$ cat src/rtl/glitch_pkg.sv
`default_nettype none
// ============================================================================
// Module      : glitch_pkg
// Description : Shared types and constants for the glitch pulse generator:
//               FSM state encoding, counter widths, default debounce length
//               and a helper that maps a zero setting to one.
// Revision    : 1.0 - initial release
// ============================================================================
package glitch_pkg;

    localparam int CNT_W                   = 16;
    localparam int REP_W                   = 8;
    localparam int DEFAULT_DEBOUNCE_CYCLES = 2000000;

    typedef enum logic [2:0] {
        ST_IDLE  = 3'd0,
        ST_DELAY = 3'd1,
        ST_PULSE = 3'd2,
        ST_GAP   = 3'd3,
        ST_HOLD  = 3'd4
    } state_t;

    // Width and gap settings of zero behave as one cycle.
    function automatic logic [CNT_W-1:0] min_one_cnt(input logic [CNT_W-1:0] v);
        return (v == '0) ? CNT_W'(1) : v;
    endfunction

    // A repeat setting of zero behaves as a single pulse.
    function automatic logic [REP_W-1:0] min_one_rep(input logic [REP_W-1:0] v);
        return (v == '0) ? REP_W'(1) : v;
    endfunction

endpackage : glitch_pkg
`default_nettype wire

$ cat src/rtl/btn_debounce.sv
`default_nettype none
// ============================================================================
// Module      : btn_debounce
// Description : Multi-flop synchronizer followed by a counter debouncer.
//               The level output flips only after DEBOUNCE_CYCLES consecutive
//               cycles of a synchronized value that differs from it; rise_o
//               strobes for one cycle when the level goes high.
// Revision    : 1.0 - initial release
// ============================================================================
module btn_debounce
    import glitch_pkg::*;
#(
    parameter int DEBOUNCE_CYCLES = DEFAULT_DEBOUNCE_CYCLES,
    parameter int SYNC_STAGES     = 2
) (
    input  logic clk_i,
    input  logic rst_ni,
    input  logic btn_i,
    output logic level_o,
    output logic rise_o
);

    localparam int DB_W = $clog2(DEBOUNCE_CYCLES + 1);
    localparam logic [DB_W-1:0] DB_LAST = DB_W'(DEBOUNCE_CYCLES - 1);

    logic [SYNC_STAGES-1:0] sync_q;
    logic [DB_W-1:0]        db_cnt_q;
    logic                   level_q;
    logic                   rise_q;
    logic                   w_sync;

    assign w_sync = sync_q[SYNC_STAGES-1];

    // Shift the raw button through the synchronizer chain.
    always_ff @(posedge clk_i or negedge rst_ni) begin
        if (!rst_ni) begin
            sync_q <= '0;
        end else begin
            sync_q <= (sync_q << 1) | SYNC_STAGES'(btn_i);
        end
    end

    // Count consecutive differing samples; accept the new level at the limit.
    always_ff @(posedge clk_i or negedge rst_ni) begin
        if (!rst_ni) begin
            db_cnt_q <= '0;
            level_q  <= 1'b0;
            rise_q   <= 1'b0;
        end else begin
            rise_q <= 1'b0;
            if (w_sync != level_q) begin
                if (db_cnt_q == DB_LAST) begin
                    level_q  <= w_sync;
                    rise_q   <= w_sync;
                    db_cnt_q <= '0;
                end else begin
                    db_cnt_q <= db_cnt_q + DB_W'(1);
                end
            end else begin
                db_cnt_q <= '0;
            end
        end
    end

    assign level_o = level_q;
    assign rise_o  = rise_q;

endmodule : btn_debounce
`default_nettype wire

$ cat src/rtl/glitch_pulse_gen.sv
`default_nettype none
// ============================================================================
// Module      : glitch_pulse_gen
// Description : Button-triggered glitch request generator. A debounced press
//               while armed latches delay/width/gap/repeat and emits a train
//               of registered pulses; one run per press, abortable by
//               dropping the arm enable.
// Revision    : 1.0 - initial release
// ============================================================================
module glitch_pulse_gen
    import glitch_pkg::*;
#(
    parameter int DEBOUNCE_CYCLES = DEFAULT_DEBOUNCE_CYCLES,
    parameter int SYNC_STAGES     = 2
) (
    input  logic             i_clk,
    input  logic             i_clk_reset,
    input  logic             i_btn,
    input  logic             i_arm_en,
    input  logic [CNT_W-1:0] i_delay,
    input  logic [CNT_W-1:0] i_width,
    input  logic [CNT_W-1:0] i_gap,
    input  logic [REP_W-1:0] i_repeat,
    output logic             o_pulse,
    output logic             o_busy,
    output logic             o_done,
    output logic [CNT_W-1:0] o_count
);

    logic w_level;
    logic w_rise;

    btn_debounce #(
        .DEBOUNCE_CYCLES (DEBOUNCE_CYCLES),
        .SYNC_STAGES     (SYNC_STAGES)
    ) u_btn_debounce (
        .clk_i   (i_clk),
        .rst_ni  (i_clk_reset),
        .btn_i   (i_btn),
        .level_o (w_level),
        .rise_o  (w_rise)
    );

    state_t           state_q;
    logic [CNT_W-1:0] cnt_q;      // shared delay / width / gap down-counter
    logic [REP_W-1:0] rep_q;      // pulses still to emit, including current
    logic [CNT_W-1:0] width_q;
    logic [CNT_W-1:0] gap_q;
    logic             pulse_q;
    logic             busy_q;
    logic             done_q;
    logic [CNT_W-1:0] count_q;

    // Run sequencer: all outputs are registered alongside the state.
    always_ff @(posedge i_clk or negedge i_clk_reset) begin
        if (!i_clk_reset) begin
            state_q <= ST_IDLE;
            cnt_q   <= '0;
            rep_q   <= '0;
            width_q <= '0;
            gap_q   <= '0;
            pulse_q <= 1'b0;
            busy_q  <= 1'b0;
            done_q  <= 1'b0;
            count_q <= '0;
        end else begin
            done_q <= 1'b0;
            case (state_q)
                ST_IDLE: begin
                    if (w_rise && i_arm_en) begin
                        width_q <= min_one_cnt(i_width);
                        gap_q   <= min_one_cnt(i_gap);
                        rep_q   <= min_one_rep(i_repeat);
                        busy_q  <= 1'b1;
                        if (i_delay == '0) begin
                            state_q <= ST_PULSE;
                            cnt_q   <= min_one_cnt(i_width);
                            pulse_q <= 1'b1;
                            count_q <= count_q + CNT_W'(1);
                        end else begin
                            state_q <= ST_DELAY;
                            cnt_q   <= i_delay;
                        end
                    end
                end
                ST_DELAY, ST_PULSE, ST_GAP: begin
                    if (!i_arm_en) begin
                        // Abort: park in HOLD without a done strobe.
                        state_q <= ST_HOLD;
                        pulse_q <= 1'b0;
                    end else if (cnt_q == CNT_W'(1)) begin
                        if (state_q == ST_PULSE) begin
                            pulse_q <= 1'b0;
                            if (rep_q == REP_W'(1)) begin
                                state_q <= ST_HOLD;
                                done_q  <= 1'b1;
                            end else begin
                                rep_q   <= rep_q - REP_W'(1);
                                state_q <= ST_GAP;
                                cnt_q   <= gap_q;
                            end
                        end else begin
                            state_q <= ST_PULSE;
                            cnt_q   <= width_q;
                            pulse_q <= 1'b1;
                            count_q <= count_q + CNT_W'(1);
                        end
                    end else begin
                        cnt_q <= cnt_q - CNT_W'(1);
                    end
                end
                ST_HOLD: begin
                    // Wait for release so a held button yields one run only.
                    if (!w_level) begin
                        state_q <= ST_IDLE;
                        busy_q  <= 1'b0;
                    end
                end
                default: begin
                    state_q <= ST_IDLE;
                    busy_q  <= 1'b0;
                    pulse_q <= 1'b0;
                end
            endcase
        end
    end

    assign o_pulse = pulse_q;
    assign o_busy  = busy_q;
    assign o_done  = done_q;
    assign o_count = count_q;

endmodule : glitch_pulse_gen
`default_nettype wire

$ cat config.mk
export PLATFORM = asap7
export DESIGN_NAME = glitch_pulse_gen
export DESIGN_NICKNAME = d
export VERILOG_FILES = /design/src/rtl/glitch_pkg.sv /design/src/rtl/btn_debounce.sv /design/src/rtl/glitch_pulse_gen.sv
export SDC_FILE = /design/constraint.sdc
export NUM_CORES = 1
export LEC_CHECK = 0
export ABC_CLOCK_PERIOD_IN_PS = 1010
export BUFFER_PORTS_ARGS = -buffer_cell BUFx2_ASAP7_75t_R
export CORE_UTILIZATION = 60
export CORNER = WC
export DETAILED_ROUTE_END_ITERATION = 7
export PLACE_DENSITY = 0.84
export SYNTH_ARGS = -nofsm -noshare
export SYNTH_HDL_FRONTEND = slang
export SYNTH_SLANG_ARGS = --single-unit
$ cat constraint.sdc
# times in ps, capacitances in fF
create_clock -name i_clk -period 1010 [get_ports i_clk]
set_clock_uncertainty 10 [all_clocks]
set_input_delay 101 -clock i_clk [delete_from_list [all_inputs] [get_ports i_clk]]
set_output_delay 101 -clock i_clk [all_outputs]
set_load 1 [all_outputs]
==> reports/results.tsv, run 1 <==
stage	metric	value	unit
placed_design	port_buffers	78	
flow_run	maxCapViolCount	0	
synth	ys_types	38	
synth	ys_seq_area_share	45.2	%
critical_path	r2r_slack	304	ps
clock_network	h-tree-depth	3	
floorplanning	initial_utilization	60.9	%
clock_network	clk_latency	100	ps
floorplanning	rows	44	
power	power_density	2910	nW/µm²
critical_path	cp_max_fo	32	
clock_network	cts.sinks	103	
placed_design	dpl.cell_count	845	
clock_network	numCtsBuffers	9	
placed_design	place_congestion	0.596	
synth	syn_avg_cell_area	0.141	µm²
critical_path	reg2regPathDepth	6	
grt	grt_max_degree	57	
grt	grt.total_usage	12.0	%
synth	synth_seq_cells	103	
worst_hold_path	worstHoldPathCells	2	
timing	fmax	1420	MHz
layout	syn_to_final_growth	14.1	%
timing	timing_hold_violations_final	0	
worst_hold_path	hold_end	u_btn_debounce.sync_q[0]	
critical_path	reg2reg_to	rep_q[0]	
layout	nets	829	
critical_path	startpoint_type	register	
clock_network	root_buffer	BUFx4	
route	route.detailed.drc	0	
route	viasPerCell	7.61	
layout	seq_area	39.0	µm²
timing	relSlewSlack	20.1	%
route	drt-initial-drc-count	127	
timing	finalCritPeriodShare	69.9	%
worst_hold_path	hp-class	in -> reg	
layout	n_antenna_cell	0	
grt	grt_pass1_wl	3.00	mm
clock_network	clkSlewWorstSetupHoldPaths	46	ps
layout	drive_above_1_share	24.9	%
timing	tightest_slew	256	ps
critical_path	worstPathArrival	769	ps
power	leakage	953	nW
route	vias	6561	
clock_network	clockBufferDepth	2	
critical_path	critical_path_class	reg -> reg	
grt	grt.overflow.total	0	
clock_network	cts_tree	done	
placed_design	dpl.hpwl	1.43	mm
grt	grt_pass1_vias	6067	
layout	multi_input_area	41.6	µm²
worst_hold_path	min_from	i_btn	
synth	synth_cells	611	
route	wirelength	1.91	mm
critical_path	crit_path_end_kind	register	
clock_network	post-cts-setup-buffer-count	0	
floorplanning	dieArea	196	µm²
run_status	status	completed	
power	ir_drop	1.23	mV
floorplanning	core_area	142	µm²
timing	rsz0062_at_grt	no	
floorplanning	die-height	14.0	µm
route	wl_per_cell	2.21	µm
floorplanning	ios	79	
critical_path	r2r_start	state_q[1]	
timing	setup_viol	0	
synth	synth_warnings	1	
critical_path	worstPathRequired	1073	ps
floorplanning	fp.dieW	14.0	µm
timing	setup_tns	0	ps
synth	synth_area	86.4	µm²
timing	drv_slew	0	
timing	final.min_clock_period	706	ps
route	dr.pass1.iters	4	
route	final_antenna_net_count	0	
layout	nFillCells	705	
layout	layout.cells.non_filler	862	
==> metrics by stage <==
step	total power, mW	hold slack [ps]	cell area, µm²	util, %	setup WS [ps]
3_3_place_gp	0.227	58.7	96.5	68.0	340
3_5_place_dp	0.231	60.0	96.5	68.0	321
4_1_cts	0.284	7.19	98.6	69.5	313
2_1_floorplan	0.221	57.2	90.8	-	489
6_report	0.286	12.1	98.6	69.5	304
5_1_grt	0.295	3.31	98.6	69.5	286
==> metal layers <==
| metal | part of all wire [%] | global-route usage, % | routed length, µm | vias up |
|---|---|---|---|---|
| M5 | 3.9 | 3.42 | 74 | 2 |
| M2 | 31 | 25.7 | 594 | 3556 |
| M3 | 52 | 25.4 | 999 | 557 |
| M7 | 0 | 0 | 0 | - |
| M1 | - | - | - | 2367 |
| M6 | 0 | 0 | 0 | 0 |
| M4 | 13 | 4.11 | 239 | 79 |
==> how the worst max path moves through the flow <==
stage,startpoint,endpoint,slack [ps]
floorplan,u_btn_debounce.db_cnt_q[0],u_btn_debounce.db_cnt_q[16],489
global placement,state_q[1],rep_q[0],340
detailed placement,state_q[1],rep_q[0],321
CTS,state_q[1],rep_q[0],313
global route,state_q[1],rep_q[0],286
finish,state_q[1],rep_q[0],304
==> cell usage in the layout (no fill, tap or decap), types with 7 or more instances in the layout <==
cell         instances
AO32x1              10
AND2x2              29
AO22x1               7
NAND2x1             36
AND4x1              15
DFFASRHQNx1        103
OR2x2               12
BUFx2               80
AO221x1              9
AO21x1              64
OA21x2              13
INVx1               64
NOR2x1              35
XNOR2x2             13
BUFx4               10
TIEHIx1            103
OR5x1               10
OR3x1               27
OA211x2             12
OAI21x1             22
OR4x1               24
AND3x1              37
==> synth_stat cells (all sizes together) <==
master,n,area share [%]
OR3,27,2.7
AO33,1,0.17
XOR2,4,0.74
AO21,64,6.5
AOI211,2,0.41
AND3,37,3.7
AO32,10,1.4
OA33,3,0.51
AOI22,1,0.17
OR4,24,2.8
XNOR2,15,2.8
TIEHI,1,0.051
AND2,30,3.1
OR2,12,1.2
AO22,7,1.1
AND4,17,2.0
NAND2,36,3.6
AND5,4,0.74
NAND3,1,0.19
OA21,13,1.5
OAI22,2,0.34
OA211,12,1.6
INV,64,3.2
NOR2,35,3.5
AO221,9,1.5
OA221,1,0.27
DFFASRHQN,103,45
OR5,10,1.4
AOI21,4,0.54
OA22,3,0.51
BUF,37,3.4
OAI21,22,3.0
==> kinds of logic after synthesis <==
kind of cell              synth area share, %
AOI/OAI and AO/OA                        19.4
xor gates and xnor gates                 3.56
buffers and inverters                    6.60
DFF                                      45.2
other                                  0.0506
and+or+nand+nor                          25.1
==> final cells by class <==
type / instances / area share, %
Multi-Input combinational cell: 406 / 42.2
Sequential cell: 103 / 39.6
Timing Repair Buffer: 82 / 6.12
Tie cell: 103 / 4.57
Inverter: 64 / 2.84
Tap cell: 88 / 2.60
Clock buffer: 12 / 1.42
Clock inverter: 4 / 0.651
==> critical path, cell delays in order, from the launching register on <==
cell and delay [ps]:
DFFASRHQNx1 145, NAND2x1 87, NAND2x1 37, BUFx2 115, AO21x1 56, AND4x1 144, OA211x2 78
==> report_power, final <==
part	total, mW	switching [mW]	internal (mW)
sequential	0.110	0.0189	0.0913
clock	0.0550	0.0329	0.0221
combinational	0.121	0.0645	0.0558
==> registers in the layout, indices dropped and copies added, names as in the netlist <==
signal and flops:
o_pulse 1, u_btn_debounce.db_cnt_q 21, o_busy 1, u_btn_debounce.sync_q 2, u_btn_debounce.level_o 1, rep_q 8, state_q 3, u_btn_debounce.rise_o 1
cnt_q 16, o_count 16, gap_q 16, width_q 16, o_done 1
==> timing repair <==
| action | in CTS | in global routing |
|---|---|---|
| gates resized for setup | 0 | 0 |
| hold endpoints to repair | 1 | 0 |
| hold buffers | 1 | 0 |
Power figures use the tool's default switching activity.
==> run 2: changes to the inputs <==
--- a/config.mk
+++ b/config.mk
@@ -5,12 +5,12 @@
 export SDC_FILE = /design/constraint.sdc
 export NUM_CORES = 1
 export LEC_CHECK = 0
-export ABC_CLOCK_PERIOD_IN_PS = 1010
+export ABC_CLOCK_PERIOD_IN_PS = 590
 export BUFFER_PORTS_ARGS = -buffer_cell BUFx2_ASAP7_75t_R
-export CORE_UTILIZATION = 60
+export CORE_UTILIZATION = 53
 export CORNER = WC
 export DETAILED_ROUTE_END_ITERATION = 7
-export PLACE_DENSITY = 0.84
+export PLACE_DENSITY = 0.79
 export SYNTH_ARGS = -nofsm -noshare
 export SYNTH_HDL_FRONTEND = slang
 export SYNTH_SLANG_ARGS = --single-unit
==> constraint.sdc (replaced) <==
# times in ps, capacitances in fF
create_clock -name i_clk -period 590 [get_ports i_clk]
set_clock_uncertainty 10 [all_clocks]
set_input_delay 59 -clock i_clk [delete_from_list [all_inputs] [get_ports i_clk]]
set_output_delay 59 -clock i_clk [all_outputs]
set_load 1 [all_outputs]
==> run 2 against run 1 <==
Against the previous run:
- combinational power is 88% higher
- final area is 5.9% higher
- utilization is 3.3 points lower
- worst hold slack worse by 7.0 ps
- worst setup slack worse by 270 ps
- clock-buffer cell count is 2 lower
- clock power is 71% higher
- power is 76% higher
- sequential power is 66% higher
- via count is 4.3% higher
- global-route usage is 0.72 points lower
- sequential share of layout area is 2.2 points lower
- largest power group unchanged
==> reports/results.tsv, run 2 (synthesis results as in run 1) <==
stage	metric	value	unit	change
placed_design	postPlaceCellArea	97.8	µm²	+1.4%
grt	grt_pass1_wl	3.12	mm	+4.1%
critical_path	path_cells	AND4x1 > AND3x1 > AND3x1 > OAI21x1 > OR5x1 > XNOR2x2		
grt	grt_pass1_vias	6353		+4.7%
layout	layout.cells.non_filler	933		+8.2%
timing	finalCritPeriodShare	95.1	%	+25 points
clock_network	clk_latency	101	ps	about the same
power	switching_share	41.3	%	+0.71 points
critical_path	crit_path_end_kind	register		
power	clkPwrFrac	18.6	%	-0.6 points
critical_path	cp_top_family	simple AND/OR/NAND/NOR gates		
timing	hold_slack	5.16	ps	-6.96 ps
layout	design_area	104	µm²	+5.9%
grt	grt.overflow.total	0		unchanged
floorplanning	core_area	158	µm²	+11%
route	wl_per_cell	2.15	µm	-2.8%
critical_path	cp_max_fo	16		-50%
route	dr.pass1.iters	4		unchanged
clock_network	cts_resized	0		unchanged
critical_path	startpoint_type	register		
route	m2Wirelength	646	µm	+8.8%
clock_network	post-cts-setup-buffer-count	0		unchanged
critical_path	worstPathRequired	654	ps	-419 ps
floorplanning	fp.dieW	14.8	µm	+5.5%
floorplanning	rows	46		+4.5%
floorplanning	ios	79		unchanged
layout	top_register	u_btn_debounce.db_cnt_q		
layout	n_antenna_cell	0		unchanged
clock_network	clkSlewWorstSetupHoldPaths	47	ps	about the same
route	wl_m3	1.05	mm	+5.4%
layout	nFillCells	760		+7.8%
power	power.internal	0.295	mW	+74%
clock_network	numCtsBuffers	9		unchanged
placed_design	place_congestion	0.600		+0.59%
flow_run	maxCapViolCount	0		unchanged
power	power_density	4830	nW/µm²	+66%
critical_path	worst-path-buf-inv	0		-1
timing	timing_hold_violations_final	0		unchanged
power	ir_drop	2.01	mV	+63%
layout	nets	896		+8.1%
clock_network	root_buffer	BUFx4		
power	pwr-share-seq	36.2	%	-2.4 points
route	route.detailed.drc	0		unchanged
layout	final_cell_mix	BUFx2, DFFASRHQNx1, TIEHIx1		
floorplanning	initial_utilization	54.8	%	-6.1 points
layout	largest_reg_flops	21		unchanged
grt	grt_max_degree	69		+21%
worst_hold_path	hp-class	in -> async		
clock_network	clockBufferDepth	2		unchanged
placed_design	dpl.cell_count	863		+2.1%
clock_network	cts_tree	done		
power	leakage	1030	nW	+7.9%
route	vias	6840		+4.3%
timing	relSlewSlack	17.2	%	-3.0 points
timing	fmax	1780	MHz	+26%
critical_path	slowest_stage	DFFASRHQNx1		
route	m4_length	237	µm	-0.84%
placed_design	dpl.hpwl	1.45	mm	+1.6%
clock_network	cts.sinks	103		unchanged
layout	drive_above_1_share	30.9	%	+6.0 points
layout	fin_util	66.2	%	-3.3 points
timing	setup_tns	0	ps	unchanged
critical_path	critical_path_class	reg -> reg		
power	power.switching	0.208	mW	+79%
layout	layout_commonest_cell	BUFx2		
route	final_antenna_net_count	0		unchanged
floorplanning	dieArea	218	µm²	+11%
critical_path	cpMostUsedCell	AND3x1		
critical_path	cp-startpoint	cnt_q[8]		
critical_path	r2r_start	cnt_q[8]		
power	p_comb_share	45.1	%	+2.9 points
critical_path	worstPathArrival	625	ps	-144 ps
clock_network	h-tree-depth	3		unchanged
timing	setup_viol	0		unchanged
route	wirelength	2.01	mm	+5.2%
placed_design	port_buffers	78		unchanged
layout	syn_to_final_growth	20.8	%	
grt	grt.total_usage	11.3	%	-0.72 points
timing	rsz0062_at_grt	no		
timing	tightest_slew	265	ps	+9.48 ps
critical_path	max_stage_delay	117	ps	-28 ps
route	viasPerCell	7.33		-3.7%
timing	final.min_clock_period	561	ps	-145 ps
run_status	status	completed		
floorplanning	die-height	14.8	µm	+5.5%
route	drt-initial-drc-count	206		+62%
timing	drv_slew	0		unchanged
run 2: power groups by stage:
| stage | Sequential (mW) | Combinational [mW] | Clock, mW |
|---|---|---|---|
| 2_1_floorplan | 0.182 | 0.195 | 0 |
| 3_3_place_gp | 0.185 | 0.214 | 0 |
| 3_5_place_dp | 0.186 | 0.218 | 0 |
| 4_1_cts | 0.182 | 0.223 | 0.0949 |
| 5_1_grt | 0.184 | 0.236 | 0.0992 |
| 6_report | 0.183 | 0.228 | 0.0938 |
run 2: through the flow:
stage / worst slack, ps / total power [mW]
floorplan: 69.3 / 0.377
global placement: 54.9 / 0.399
detailed placement: 47.2 / 0.404
CTS: 38.7 / 0.500
global route: 18.8 / 0.519
finish: 28.8 / 0.504
run 2: worst paths after layout:
kind                                            endpoint  slack [ps]  cells past startpoint
worst max-delay path                         o_count[10]          29                      6
worst min-delay path                            cnt_q[3]           5                      2
worst max register to register               o_count[10]          29                      6
worst min register to register  u_btn_debounce.sync_q[1]          58                      1
max in group asynchronous                     width_q[6]         398                      3
min in group i_clk                              rep_q[1]           6                      3
run 2: area by class of cell:
| class | instances | area (µm²) | share of cell area (%) |
|---|---|---|---|
| clock buffers | 10 | 1.12 | 1.08 |
| tie cells | 103 | 4.51 | 4.32 |
| clock inverters | 6 | 1.49 | 1.42 |
| multi-input cells | 406 | 41.6 | 39.9 |
| well taps | 92 | 2.68 | 2.57 |
| repair buffers | 149 | 11.1 | 10.7 |
| flip-flops and latches | 103 | 39.0 | 37.4 |
| inverters | 64 | 2.80 | 2.68 |
run 2: metal layers:
layer / part of all wire [%] / global-route usage [%] / vias up
M4: 12 / 3.21 / 78
M6: 0 / 0 / 2
M2: 32 / 24.1 / 3726
M1: - / - / 2500
M3: 52 / 24.6 / 532
M5: 3.4 / 2.84 / 2
M7: 0 / 0 / -
run 2: worst reg2reg max path: cells and delay by family, from the launching register on:
family,cells,stage delay (ps)
flip-flops,1,117
AO/OA/AOI/OAI,1,65
XOR/XNOR,1,46
AND/OR/NAND/NOR,4,298
run 2: timing repair:
| item | in CTS | in global routing |
|---|---|---|
| hold buffers | 48 | 6 |
| endpoints found under the hold margin | 47 | 6 |
| endpoints found under the setup margin | 0 | 0 |
==> run 3: changes to the inputs <==
--- a/config.mk
+++ b/config.mk
@@ -11,6 +11,7 @@
 export CORNER = WC
 export DETAILED_ROUTE_END_ITERATION = 7
 export PLACE_DENSITY = 0.79
+export REMOVE_ABC_BUFFERS = 1
 export SYNTH_ARGS = -nofsm -noshare
 export SYNTH_HDL_FRONTEND = slang
 export SYNTH_SLANG_ARGS = --single-unit
==> run 3 against run 2 <==
Against the previous run:
- flip-flop and latch count stayed put
- global-route usage is 0.099 points lower
- first-iteration DRC count is 15% lower
- utilization is 0.31 points higher
- power hardly changed
- combinational power hardly changed
- final cell count is 1.4% higher
- final area is 0.46% higher
- clock-buffer cell count stayed put
- worst hold slack worse by 4.4 ps
- critical path type unchanged
==> reports/results.tsv, run 3 (synthesis results as in run 1) <==
stage	metric	value	unit	change
layout	seq_area	39.0	µm²	unchanged
timing	drv_slew	0		unchanged
clock_network	postCtsHoldBufs	48		unchanged
timing	setup_tns	0	ps	unchanged
route	wirelength	1.96	mm	-2.4%
power	leakage	1040	nW	+1.4%
layout	nFillCells	795		+4.6%
route	vias	6983		+2.1%
critical_path	worstPathArrival	626	ps	about the same
critical_path	slowest_stage	DFFASRHQNx1		
timing	hold_slack	0.786	ps	-4.37 ps
placed_design	dpl_worst_slack	41.8	ps	-5.42 ps
timing	setup_slack	28.0	ps	-0.786 ps
grt	grt.overflow.total	0		unchanged
grt	grt_pass1_vias	6389		+0.57%
clock_network	clk_latency	102	ps	about the same
layout	final_cell_mix	BUFx2, DFFASRHQNx1, TIEHIx1		
power	power_density	4810	nW/µm²	-0.51%
floorplanning	rows	46		unchanged
critical_path	r2r_slack	28	ps	about the same
critical_path	cp_max_fo	16		unchanged
layout	drive_above_1_share	32.0	%	+1.1 points
clock_network	clockBufferDepth	2		unchanged
floorplanning	initial_utilization	54.8	%	unchanged
timing	setup_viol	0		unchanged
layout	syn_to_final_growth	21.4	%	
route	route.detailed.drc	0		unchanged
clock_network	clkSlewWorstSetupHoldPaths	52	ps	+4 ps
grt	grt.total_usage	11.2	%	-0.099 points
clock_network	post-cts-setup-buffer-count	0		unchanged
clock_network	h-tree-depth	3		unchanged
critical_path	max_stage_delay	112	ps	-4 ps
route	final_antenna_net_count	0		unchanged
layout	nets	909		+1.5%
clock_network	cts.sinks	103		unchanged
route	dr.pass1.iters	4		unchanged
placed_design	place_congestion	0.587		-2.2%
flow_run	maxCapViolCount	0		unchanged
clock_network	numCtsBuffers	9		unchanged
floorplanning	die-height	14.8	µm	unchanged
critical_path	cp_top_family	simple AND/OR/NAND/NOR gates		
clock_network	root_buffer	BUFx4		
worst_hold_path	hp-class	in -> async		
placed_design	port_buffers	78		unchanged
floorplanning	dieArea	218	µm²	unchanged
layout	multi_input_area	41.6	µm²	unchanged
timing	rsz0062_at_grt	no		
timing	final.min_clock_period	562	ps	+0.786 ps
timing	tightest_slew	205	ps	-60.4 ps
timing	relSlewSlack	36.0	%	+19 points
critical_path	critical_path_class	reg -> reg		
layout	top_register	u_btn_debounce.db_cnt_q		
timing	fmax	1780	MHz	-0.14%
timing	finalCritPeriodShare	95.3	%	+0.13 points
floorplanning	fp.dieW	14.8	µm	unchanged
critical_path	worst-path-buf-inv	0		unchanged
grt	grt_pass1_wl	3.12	mm	+0.13%
layout	layout_commonest_cell	BUFx2		
placed_design	dpl.hpwl	1.45	mm	-0.43%
critical_path	path_cells	AND4x2 > AND5x1 > AND3x1 > OAI21x1 > OR5x1 > XNOR2x2		
floorplanning	core_area	158	µm²	unchanged
floorplanning	ios	79		unchanged
route	viasPerCell	7.38		+0.69%
layout	largest_reg_flops	21		unchanged
critical_path	crit_path_end_kind	register		
clock_network	cts_tree	done		
timing	timing_hold_violations_final	0		unchanged
layout	fin_util	66.5	%	+0.31 points
power	ir_drop	1.92	mV	-4.4%
layout	n_antenna_cell	0		unchanged
critical_path	worstPathRequired	654	ps	about the same
grt	grt_max_degree	58		-16%
clock_network	cts_resized	0		unchanged
critical_path	startpoint_type	register		
route	wl_per_cell	2.07	µm	-3.7%
run_status	status	completed		
route	drt-initial-drc-count	176		-15%
[run 3: cell count changes in the layout (fill, tap and decap cells not counted), sizes merged]
| cell | previous run | this run |
|---|---|---|
| BUF | 159 | 172 |
| CKINVDC | 4 | 2 |
| INV | 66 | 68 |
[run 3: worst register-to-register path, stage delays in order, from the launching register on]
cell and delay [ps]:
DFFASRHQNx1 112, AND4x2 79, AND5x1 78, AND3x1 46
OAI21x1 68, OR5x1 94, XNOR2x2 47
[run 3: power breakdown]
part | internal, mW | switching (mW) | total (mW) | leakage [nW]
sequential | 0.156 | 0.0257 | 0.182 | 244
clock | 0.0337 | 0.0612 | 0.0949 | 31.7
combinational | 0.105 | 0.120 | 0.227 | 766
[run 3: metrics by stage]
stage	cell area (µm²)	total power, mW	instances
2_1_floorplan	87.9	0.356	676
3_3_place_gp	98.0	0.398	866
3_5_place_dp	98.0	0.402	866
4_1_cts	104	0.499	930
5_1_grt	105	0.521	946
6_report	105	0.504	946
[run 3: layer usage]
layer | track usage [%] | share of wire [%] | wire length [µm]
M7 | 0 | 0 | 0
M6 | 0 | 0 | 0
M5 | 3.77 | 3.8 | 74
M4 | 3.36 | 13 | 254
M3 | 22.3 | 50 | 983
M2 | 25.4 | 33 | 646
[run 3: final cells by class]
cell class,count,share of cell area (%)
clock buffers,10,1.07
clock inverters,6,1.04
inverters,64,2.67
multi-input cells,406,39.7
flip-flops and latches,103,37.2
well taps,92,2.56
tie cells,103,4.30
repair buffers,162,11.4
[run 3: worst paths after layout]
path	start	to	cells past startpoint
max	cnt_q[4]	o_count[4]	6
min	i_clk_reset	o_count[14]	2
max reg2reg	cnt_q[4]	o_count[4]	6
min reg2reg	u_btn_debounce.sync_q[0]	u_btn_debounce.sync_q[1]	1
max in group asynchronous	i_clk_reset	rep_q[1]	3
min in group i_clk	i_delay[9]	cnt_q[9]	4
